<file path="src/rtl/sub_16bit_serial.sv">
// sub_16bit_serial: bit-serial 16-bit subtractor (A - B, LSB first) with borrow, overflow and zero flags
// Ports:
//   clk, rst_n       clock, asynchronous active-low reset
//   start            request, accepted only while not busy
//   A, B             minuend / subtrahend, captured on the accepting edge
//   busy, done       operation in progress / one-cycle result-posted pulse
//   result           A - B mod 2^16, held between operations
//   borrow_out       1 iff A < B unsigned
//   overflow         signed overflow of A - B
//   zero             1 iff result == 0
module sub_16bit_serial (
    input  logic        clk,
    input  logic        rst_n,
    input  logic        start,
    input  logic [15:0] A,
    input  logic [15:0] B,
    output logic        busy,
    output logic        done,
    output logic [15:0] result,
    output logic        borrow_out,
    output logic        overflow,
    output logic        zero
);
    typedef enum logic [1:0] {IDLE, SHIFT, DONE} state_t;
    state_t state, next;
    logic [15:0] a_sh, b_sh, r_sh, r_fin;
    logic [3:0] cnt;
    logic br, br_next, d, a15, b15, accept, last;
    always_comb begin
        d       = a_sh[0] ^ b_sh[0] ^ br;
        br_next = (~a_sh[0] & b_sh[0]) | (~(a_sh[0] ^ b_sh[0]) & br);
        r_fin   = {d, r_sh[15:1]};
        accept  = (state != SHIFT) && start;
        last    = (state == SHIFT) && (cnt == 4'd15);
        next    = state;
        case (state)
            IDLE:    next = start ? SHIFT : IDLE;
            SHIFT:   next = last ? DONE : SHIFT;
            DONE:    next = start ? SHIFT : IDLE;
            default: next = IDLE;
        endcase
    end
    // busy/done are flops loaded from the next state, so they never see start combinationally
    always_ff @(posedge clk or negedge rst_n) begin
        if (!rst_n) begin
            state <= IDLE;
            busy  <= 1'b0;
            done  <= 1'b0;
        end else begin
            state <= next;
            busy  <= (next == SHIFT);
            done  <= (next == DONE);
        end
    end
    always_ff @(posedge clk or negedge rst_n) begin
        if (!rst_n) begin
            a_sh       <= '0;
            b_sh       <= '0;
            r_sh       <= '0;
            cnt        <= '0;
            br         <= 1'b0;
            a15        <= 1'b0;
            b15        <= 1'b0;
            result     <= '0;
            borrow_out <= 1'b0;
            overflow   <= 1'b0;
            zero       <= 1'b1;
        end else if (accept) begin
            a_sh <= A;
            b_sh <= B;
            r_sh <= '0;
            cnt  <= '0;
            br   <= 1'b0;
            a15  <= A[15];
            b15  <= B[15];
        end else if (state == SHIFT) begin
            a_sh <= a_sh >> 1;
            b_sh <= b_sh >> 1;
            r_sh <= r_fin;
            br   <= br_next;
            cnt  <= cnt + 4'd1;
            // sign bits are kept aside because a_sh/b_sh are consumed by the shift
            if (last) begin
                result     <= r_fin;
                borrow_out <= br_next;
                overflow   <= (a15 != b15) && (r_fin[15] != a15);
                zero       <= (r_fin == 16'h0000);
            end
        end
    end
endmodule

</file>
<file path="config.mk">
export PLATFORM = asap7
export DESIGN_NAME = sub_16bit_serial
export DESIGN_NICKNAME = d
export VERILOG_FILES = /design/src/rtl/sub_16bit_serial.sv
export SDC_FILE = /design/constraint.sdc
export NUM_CORES = 1
export LEC_CHECK = 0
export CAP_MARGIN = 30
export CORE_MARGIN = 1.2
export CORE_UTILIZATION = 36
export CORNER = BC
export CTS_BUF_LIST = BUFx4_ASAP7_75t_R
export DETAILED_ROUTE_END_ITERATION = 10
export DONT_BUFFER_PORTS = 1
export PLACE_DENSITY_LB_ADDON = 0.3
export SLEW_MARGIN = 20
export SYNTH_ARGS = -nofsm -noshare
export SYNTH_HDL_FRONTEND = slang
export SYNTH_SLANG_ARGS = --single-unit
export TNS_END_PERCENT = 5
</file>
<file path="constraint.sdc">
# times in ps, capacitances in fF
create_clock -name clk -period 230 [get_ports clk]
set_clock_uncertainty 5 [all_clocks]
set_input_delay 34.5 -clock clk [delete_from_list [all_inputs] [get_ports clk]]
set_output_delay 34.5 -clock clk [all_outputs]
set_load 2 [all_outputs]
</file>
==> results of run 1 <==
-- power by group through the flow --
stage               combinational [mW]  clock, mW  sequential [mW]
floorplan                        0.740          0             1.01
global placement                 0.795          0             1.02
detailed placement               0.804          0             1.03
CTS                              0.844      0.281             1.01
global route                     0.885      0.295             1.03
finish                           0.836      0.276             1.01
-- worst max-delay path: stages (launching register included) --
cell and delay [ps]:
DFFASRHQNx1 43, INVx1 14, FAx1 49, INVx1 23, AND4x1 24, AND4x1 22
AO21x2 13
-- cells by family (layout without fill, tap and decap cells) --
family,Yosys count,in the layout
AOI/OAI and AO/OA,109,109
and+or+nand+nor,85,85
DFF,75,75
buffers and inverters,52,97
adders and majority gates,1,1
other,1,75
-- synthesized netlist by cell type (all sizes together) --
cell type,number
AND3,6
FA,1
OR3,20
AND4,4
INV,30
AOI21,29
OR4,1
OAI21,19
AND2,3
BUF,22
AO22,1
OA21,19
AND5,1
TIEHI,1
OA211,32
DFFASRHQN,75
AO21,9
NOR2,1
NAND2,49
-- final cells by class --
cell class	instances	share of cell area (%)
tap	86	4.11
clock buffer	10	1.67
timing repair buffer	52	6.74
inverter	30	2.29
multi-input combinational	195	32.7
tie	75	5.38
clock inverter	5	0.478
sequential	75	46.6
-- state kept, by name (all words and copies together), names as in the netlist --
signal	count
r_sh	15
zero	1
a15	1
borrow_out	1
cnt	4
br	1
state	1
b_sh	16
result	16
overflow	1
a_sh	16
done	1
b15	1
-- final timing paths --
path	start	endpoint	slack, ps
setup / recovery	b_sh[0]$_DFFE_PN0P_	zero$_DFFE_PN1P_	26
hold / removal	B[6]	b_sh[6]$_DFFE_PN0P_	3
setup reg to reg	b_sh[0]$_DFFE_PN0P_	zero$_DFFE_PN1P_	26
hold reg to reg	b_sh[5]$_DFFE_PN0P_	b_sh[4]$_DFFE_PN0P_	31
max in group asynchronous	rst_n	zero$_DFFE_PN1P_	157
min in group asynchronous	rst_n	result[4]$_DFFE_PN0P_	9
-- per-layer routing --
metal	GRT usage (%)	vias to the layer above
M6	0	0
M3	11.7	168
M1	-	1252
M7	0	-
M4	3.06	33
M5	1.73	0
M2	13.0	1963
-- metrics by stage --
step	instances	util [%]	setup slack (ps)	area, um^2	hold WS [ps]
2_1_floorplan	397	-	39.6	55.1	3.71
3_3_place_gp	468	40.6	32.7	56.3	16.8
3_5_place_dp	468	40.6	28.4	56.3	15.8
4_1_cts	527	44.0	25.5	60.9	1.80
5_1_grt	528	44.0	16.6	61.0	0.668
6_report	528	44.0	25.5	61.0	3.36
==> impl_metrics.yaml, run 1 <==
timing:
  slew_viol_final: 0
  hold_viol_final: 0
  max_freq_ghz: 4.89
  tightest_slew_ps: 122
  post-route-period-util_pct: 88.9
  max_slew_margin_pct: 61.9
  fin_crit_ps: 204
  rsz0062_at_grt: "false"
  setup_viol: 0
  fin_setup_tns_ps: 0
clocking:
  clk_pin_slew_ps: 16
  insertion_delay_ps: 47
  cts_tree: "built"
  cts_hold_buf: 44
  clockRootBuffer: "BUFx4"
  postCtsSetupBuffers: 0
  cts_buffer_depth: 2
  clock_sinks: 75
  htreeDepth: 3
  numCtsBuffers: 9
cells_and_area:
  layout-drive-gt1-share_pct: 28.3
  layout.nets: 474
  final_cell_mix: "DFFASRHQNx1, TIEHIx1, NAND2x1"
  fillerInstances: 676
  seqCellArea_um2: 28.4
  antenna_cells: 0
  syn_to_final_growth_pct: 17.6
  multi_input_area_um2: 20.0
route:
  wl_um: 983
  route.m4.wl_um: 85
  drc: 0
  wl_m3_um: 489
  vias: 3416
  wl_per_cell_um: 1.86
  detail-route-antenna-nets: 0
  highest_layer: "M5"
  initialDrtViolationCount: 70
  vias_per_cell: 6.47
  drt-m2-wl_um: 372
  dr.pass1.iters: 2
global_route:
  grt_max_degree: 76
  grt_pass1_vias: 3157
  grt_overflow_total: 0
  track_usage_pct: 6.00
  grt_pass1_wl_mm: 1.59
power_and_ir_drop:
  p_int_mw: 1.32
  p_clk_share_pct: 13.0
  power_frac_seq_pct: 47.6
  irDropWorstVdd_v: 0.00838
  p_comb_share_pct: 39.4
  leakagePower_nw: 26.9
  p_per_area_nw_per_um2: 34800
  p_total_mw: 2.12
  netSwitchingFraction_pct: 37.8
  net-switching-power_mw: 0.802
floorplan:
  start_util_pct: 37.5
  io_pins: 56
  die-width_um: 14.4
  design.die.area_um2: 208
  rows: 43
  coreArea_um2: 139
  die_h_um: 14.4
synth:
  synth_xor_area_share_pct: 0
  netlist_area_um2: 51.9
  synthCells: 323
  synth_top_area_share_pct: 54.8
  yosysUniqueCellTypes: 25
  yosysTopAreaCell: "DFFASRHQNx1"
  yosysWarningCount: 1
  synth-simple-area-share_pct: 14.6
  ys_seq_area_share_pct: 54.8
  yosys_register_bits: 75
  synth_compound_area_share_pct: 23.5
  synth_fa_ha_area_share_pct: 0.393
  synth_comb_area_leader: "compound AO/OA/AOI/OAI gates"
  syn_avg_cell_area_um2: 0.161
  synth.area.top_cells: "DFFASRHQNx1, NAND2x1, OA211x2"
status:
  outcome: "finished clean"
min_path:
  min_path_cells: 2
  hold_path_class: "input pin to flop"
worst_setup_path:
  critPathKind: "flop to flop"
  critPathRequiredTime_ps: 259
  cp.arrival_ps: 234
  critPathLaunchType: "flop"
  r2r_cells: 6
  crit_fanout: 3
  crit_path_end_kind: "flop"
flow_run:
  cap_violations: 0
placed_design:
  io_buffers: 0
  gp_congestion: 0.516
  dp_hpwl_um: 607
No activity file was read; power rests on OpenSTA's default activity.
==> run 2: changes to the inputs <==
ABC_AREA = 1   (was default)
CORE_UTILIZATION = 65   (was 36)
==> run 2 against run 1 <==
Clock-buffer cell count decreased by 1; fmax decreased by 0.97%; synthesized area increased by 1.8%; critical path type unchanged; highest routed layer is now M7.
==> impl_metrics.yaml, run 2 <==
cells_and_area:
  layout.nets: 502
  post-route-util_pct: 82.2
  final_cell_mix: "DFFASRHQNx1, TIEHIx1, OAI21x1, BUFx2, INVx1"
  layout-drive-gt1-share_pct: 22.9
  syn_to_final_growth_pct: 20.4
  finalNonFillerCells: 535
  reg_top3: "a_sh (16), b_sh (16), result (16)"
  antenna_cells: 0
synth:
  synth_top_area_share_pct: 53.8
  synth_flop_cell: "DFFASRHQNx1"
  synthTopCellsByCount: "DFFASRHQNx1, OAI21x1, INVx1, AOI22x1, AO22x1"
  yosysMostFrequentCell: "DFFASRHQNx1"
  synthCells: 322
  syn_avg_cell_area_um2: 0.164
  yosys_register_bits: 75
  yosysWarningCount: 1
  ys_seq_area_share_pct: 53.8
  yosysTopAreaCell: "DFFASRHQNx1"
  synth.area.top_cells: "DFFASRHQNx1, OAI21x1, AOI22x1"
  netlist_area_um2: 52.8
  yosysUniqueCellTypes: 26
  synthArstFlopShare_pct: 100
clocking:
  numCtsBuffers: 9
  cts.repair.resized: 0
  htreeDepth: 3
  clock_sinks: 75
  cts_buffer_depth: 2
  postCtsSetupBuffers: 0
  clk_pin_slew_ps: 20
  clockRootBuffer: "BUFx4"
  cts_tree: "built"
  insertion_delay_ps: 48
placed_design:
  placedCellCount: 450
  gp_congestion: 0.563
  io_buffers: 0
  dp_hpwl_um: 621
flow_run:
  cap_violations: 0
floorplan:
  die-width_um: 11.4
  die_h_um: 11.4
  start_util_pct: 68.2
  rows: 32
  coreArea_um2: 77.4
  io_pins: 56
  design.die.area_um2: 130
worst_setup_path:
  critPathRequiredTime_ps: 258
  critPathLaunchType: "flop"
  crit_path_end_kind: "flop"
  crit_fanout: 4
  critPathKind: "flop to flop"
  cp.arrival_ps: 235
power_and_ir_drop:
  irDropWorstVdd_v: 0.00848
  p_per_area_nw_per_um2: 33700
  leakagePower_nw: 27.4
  p_total_mw: 2.14
status:
  outcome: "finished clean"
timing:
  setup_viol: 0
  rsz0062_at_grt: "false"
  hold_viol_final: 0
  max_slew_margin_pct: 74.4
  tightest_slew_ps: 82.1
  fin_setup_tns_ps: 0
  max_freq_ghz: 4.84
  fin_crit_ps: 207
  post-route-period-util_pct: 89.8
  slew_viol_final: 0
route:
  initialDrtViolationCount: 70
  wl_um: 963
  dr.pass1.iters: 4
  detail-route-antenna-nets: 0
  wl_per_cell_um: 1.80
  vias: 3518
  vias_per_cell: 6.58
  drc: 0
global_route:
  grt_pass1_vias: 3309
  grt_overflow_total: 0
  grt_pass1_wl_mm: 1.58
  track_usage_pct: 9.18
  grt_max_degree: 76
min_path:
  hold_path_class: "input pin to flop"
run 2: cell count changes in the layout (fill, tap and decap cells not counted), sizes merged, moves of 4 or more:
cell	change
AND4	-4
AO21	-4
AO22	+14
AOI21	-29
AOI22	+31
BUF	+24
INV	+40
NAND2	-36
NOR2	+11
OA21	-18
OA211	-32
OAI21	+48
OR3	-20
run 2: worst max-delay path: stages, from the launching register on:
cell	delay, ps
DFFASRHQNx1	47
INVx1	15
FAx1	61
INVx1	23
AND3x1	22
NOR2x1	9
OAI21x1	9
run 2: report_power, final:
group	internal, mW	switching [mW]	total (mW)
clock	0.110	0.185	0.295
combinational	0.377	0.592	0.969
sequential	0.724	0.157	0.881
run 2: layout make-up:
cell class / instances / area, um^2
Tie cell: 75 / 3.28
Clock inverter: 7 / 0.539
Tap cell: 64 / 1.87
Clock buffer: 9 / 0.919
Inverter: 68 / 3.03
Multi-Input combinational cell: 160 / 19.3
Fill cell: 311 / 13.8
Sequential cell: 75 / 28.4
Timing Repair Buffer: 77 / 6.28
run 2: metal layers:
| layer | vias up | wire length, um | GRT usage, % |
|---|---|---|---|
| M7 | - | 4 | 0 |
| M6 | 5 | 0 | 0 |
| M5 | 5 | 51 | 4.32 |
| M4 | 47 | 100 | 2.90 |
| M3 | 238 | 513 | 19.0 |
| M2 | 1953 | 291 | 18.7 |
| M1 | 1270 | - | - |
run 2: what timing repair did:
item	4_1_cts	5_1_grt
endpoints found under the setup margin	0	0
hold buffers	64	3
hold endpoints to repair	110	17
run 2: kinds of logic after synthesis:
kind of cell             synth area share (%)
AO/OA/AOI/OAI                            28.9
XOR/XNOR                                0.304
adder cells (fa/ha/maj)                 0.386
buffers and inverters                    9.60
flip-flops                               53.8
other                                  0.0828
AND/OR/NAND/NOR                          6.90
run 2: path summary, 6_finish.rpt:
kind,start,to,slack [ps],cells past startpoint
worst max-delay path,b_sh[0]$_DFFE_PN0P_,overflow$_DFFE_PN0P_,23,6
worst min-delay path,A[10],a_sh[10]$_DFFE_PN0P_,2,4
worst max register to register,b_sh[0]$_DFFE_PN0P_,overflow$_DFFE_PN0P_,23,6
worst min register to register,b_sh[3]$_DFFE_PN0P_,b_sh[2]$_DFFE_PN0P_,32,1
max in group asynchronous,rst_n,zero$_DFFE_PN1P_,145,4
min in group asynchronous,rst_n,a_sh[13]$_DFFE_PN0P_,8,3
run 2: metrics by stage:
step           hold WS, ps  instance area [um^2]  setup slack (ps)
3_3_place_gp          14.6                  56.7              33.1
3_5_place_dp          14.3                  56.7              27.4
4_1_cts               1.91                  62.8              24.4
5_1_grt               1.55                  63.6              12.6
2_1_floorplan         3.71                  56.1              40.6
6_report              1.76                  63.6              23.5
==> run 3: changes to the inputs <==
ABC_AREA = default   (was 1)
==> run 3 against run 2 <==
Routed wire length is 1.5% lower; sequential share of layout area increased by 2.4 points; design area is 5.0% lower; register-to-register slack is essentially flat; die area down 1.4%; setup slack improved by 0.61 ps; highest routed layer is now M5; critical path type unchanged; critical endpoint is now zero$_DFFE_PN1P_; final cell count down 6.4%; clock power increased by 2%; fmax grew 0.30%; largest cell class unchanged; via count decreased by 1.1%.
==> impl_metrics.yaml, run 3 (synthesis results as in run 1) <==
status:
  outcome: "finished clean"
route:
  vias: 3481
  wl_m3_um: 482
  drt-m2-wl_um: 306
  drc: 0
  route.m4.wl_um: 117
  wl_um: 949
  detail-route-antenna-nets: 0
  dr.pass1.iters: 4
  wl_per_cell_um: 1.89
  initialDrtViolationCount: 129
  vias_per_cell: 6.95
floorplan:
  start_util_pct: 67.8
  die-width_um: 11.3
  io_pins: 56
  coreArea_um2: 76.5
  design.die.area_um2: 128
  die_h_um: 11.3
  rows: 32
timing:
  post-route-period-util_pct: 89.5
  tightest_slew_ps: 108
  max_slew_margin_pct: 66.3
  hold_viol_final: 0
  setup_viol: 0
  fin_setup_tns_ps: 0
  fin_crit_ps: 206
  slew_viol_final: 0
  max_freq_ghz: 4.86
  rsz0062_at_grt: "false"
worst_setup_path:
  critPathKind: "flop to flop"
  path_cells: "INVx1, FAx1, INVx1, AND4x1, AND4x1, AO21x2"
  slowest_delay_ps: 48
  worst_path_max_delay_cell: "FAx1"
  path_buf_inv: 2
  critPathLaunchType: "flop"
  crit_path_end_kind: "flop"
  cp.arrival_ps: 233
  crit_fanout: 3
  critPathRequiredTime_ps: 258
  critical-path-top-delay-family: "adder cells"
cells_and_area:
  layout.nets: 468
  antenna_cells: 0
  reg_top3: "a_sh (16), b_sh (16), result (16)"
  final_cell_mix: "DFFASRHQNx1, TIEHIx1, NAND2x1"
  syn_to_final_growth_pct: 16.5
  layout-drive-gt1-share_pct: 27.5
clocking:
  cts_buffer_depth: 2
  cts.repair.resized: 0
  cts_hold_buf: 37
  postCtsSetupBuffers: 0
  clock_sinks: 75
  insertion_delay_ps: 46
  cts_tree: "built"
  clockRootBuffer: "BUFx4"
  htreeDepth: 3
  numCtsBuffers: 9
  clk_pin_slew_ps: 16
power_and_ir_drop:
  leakagePower_nw: 27.0
  irDropWorstVdd_v: 0.00976
  p_total_mw: 2.15
  p_per_area_nw_per_um2: 35600
global_route:
  grt_pass1_vias: 3251
  grt_overflow_total: 0
  track_usage_pct: 9.44
  grt_pass1_wl_mm: 1.53
  grt_max_degree: 76
min_path:
  hold_path_class: "input pin to flop"
flow_run:
  cap_violations: 0
placed_design:
  dp_hpwl_um: 591
  io_buffers: 0
  gp_congestion: 0.536
[run 3: cell type report]
type | count | area [um^2]
multi-input combinational | 195 | 20.0
inverter | 30 | 1.40
fill | 334 | 16.1
clock buffer | 13 | 1.33
clock inverter | 3 | 0.190
sequential | 75 | 28.4
timing repair buffer | 46 | 3.98
tap | 64 | 1.87
tie | 75 | 3.28
[run 3: power by group]
group / switching (mW) / leakage (nW) / internal (mW)
Combinational: 0.447 / 17.2 / 0.380
Clock: 0.162 / 1.10 / 0.139
Sequential: 0.196 / 8.63 / 0.826
[run 3: per-layer routing]
layer  global-route usage (%)  share of wire, %  vias up
M1                          -                 -     1241
M6                          0                 0        0
M3                       19.3                51      271
M4                       3.10                12       40
M2                       20.4                32     1929
M7                          0                 0        -
M5                       3.60               4.5        0
[run 3: through the flow]
stage	hold WS [ps]	worst slack [ps]	area, um^2	util (%)	instances
2_1_floorplan	3.71	39.6	55.1	-	397
3_3_place_gp	19.7	32.7	55.4	72.4	444
3_5_place_dp	15.6	27.8	55.4	72.4	444
4_1_cts	0.270	24.5	59.6	78.0	497
5_1_grt	0.477	17.5	60.4	79.0	501
6_report	0.502	24.1	60.4	79.0	501
[run 3: worst register-to-register path, stage by stage (launching register included)]
cell         delay [ps]
DFFASRHQNx1          45
INVx1                15
FAx1                 48
INVx1                22
AND4x1               24
AND4x1               21
AO21x2               13
[run 3: worst paths after layout]
check	endpoint	slack, ps	startpoint	cells past startpoint
min reg2reg	b_sh[7]$_DFFE_PN0P_	32	b_sh[8]$_DFFE_PN0P_	1
max in group asynchronous	a_sh[1]$_DFFE_PN0P_	137	rst_n	4
min	a_sh[2]$_DFFE_PN0P_	0.5	start	3
max reg2reg	zero$_DFFE_PN1P_	24	b_sh[0]$_DFFE_PN0P_	6
min in group asynchronous	cnt[2]$_DFFE_PN0P_	3	rst_n	2
max	zero$_DFFE_PN1P_	24	b_sh[0]$_DFFE_PN0P_	6
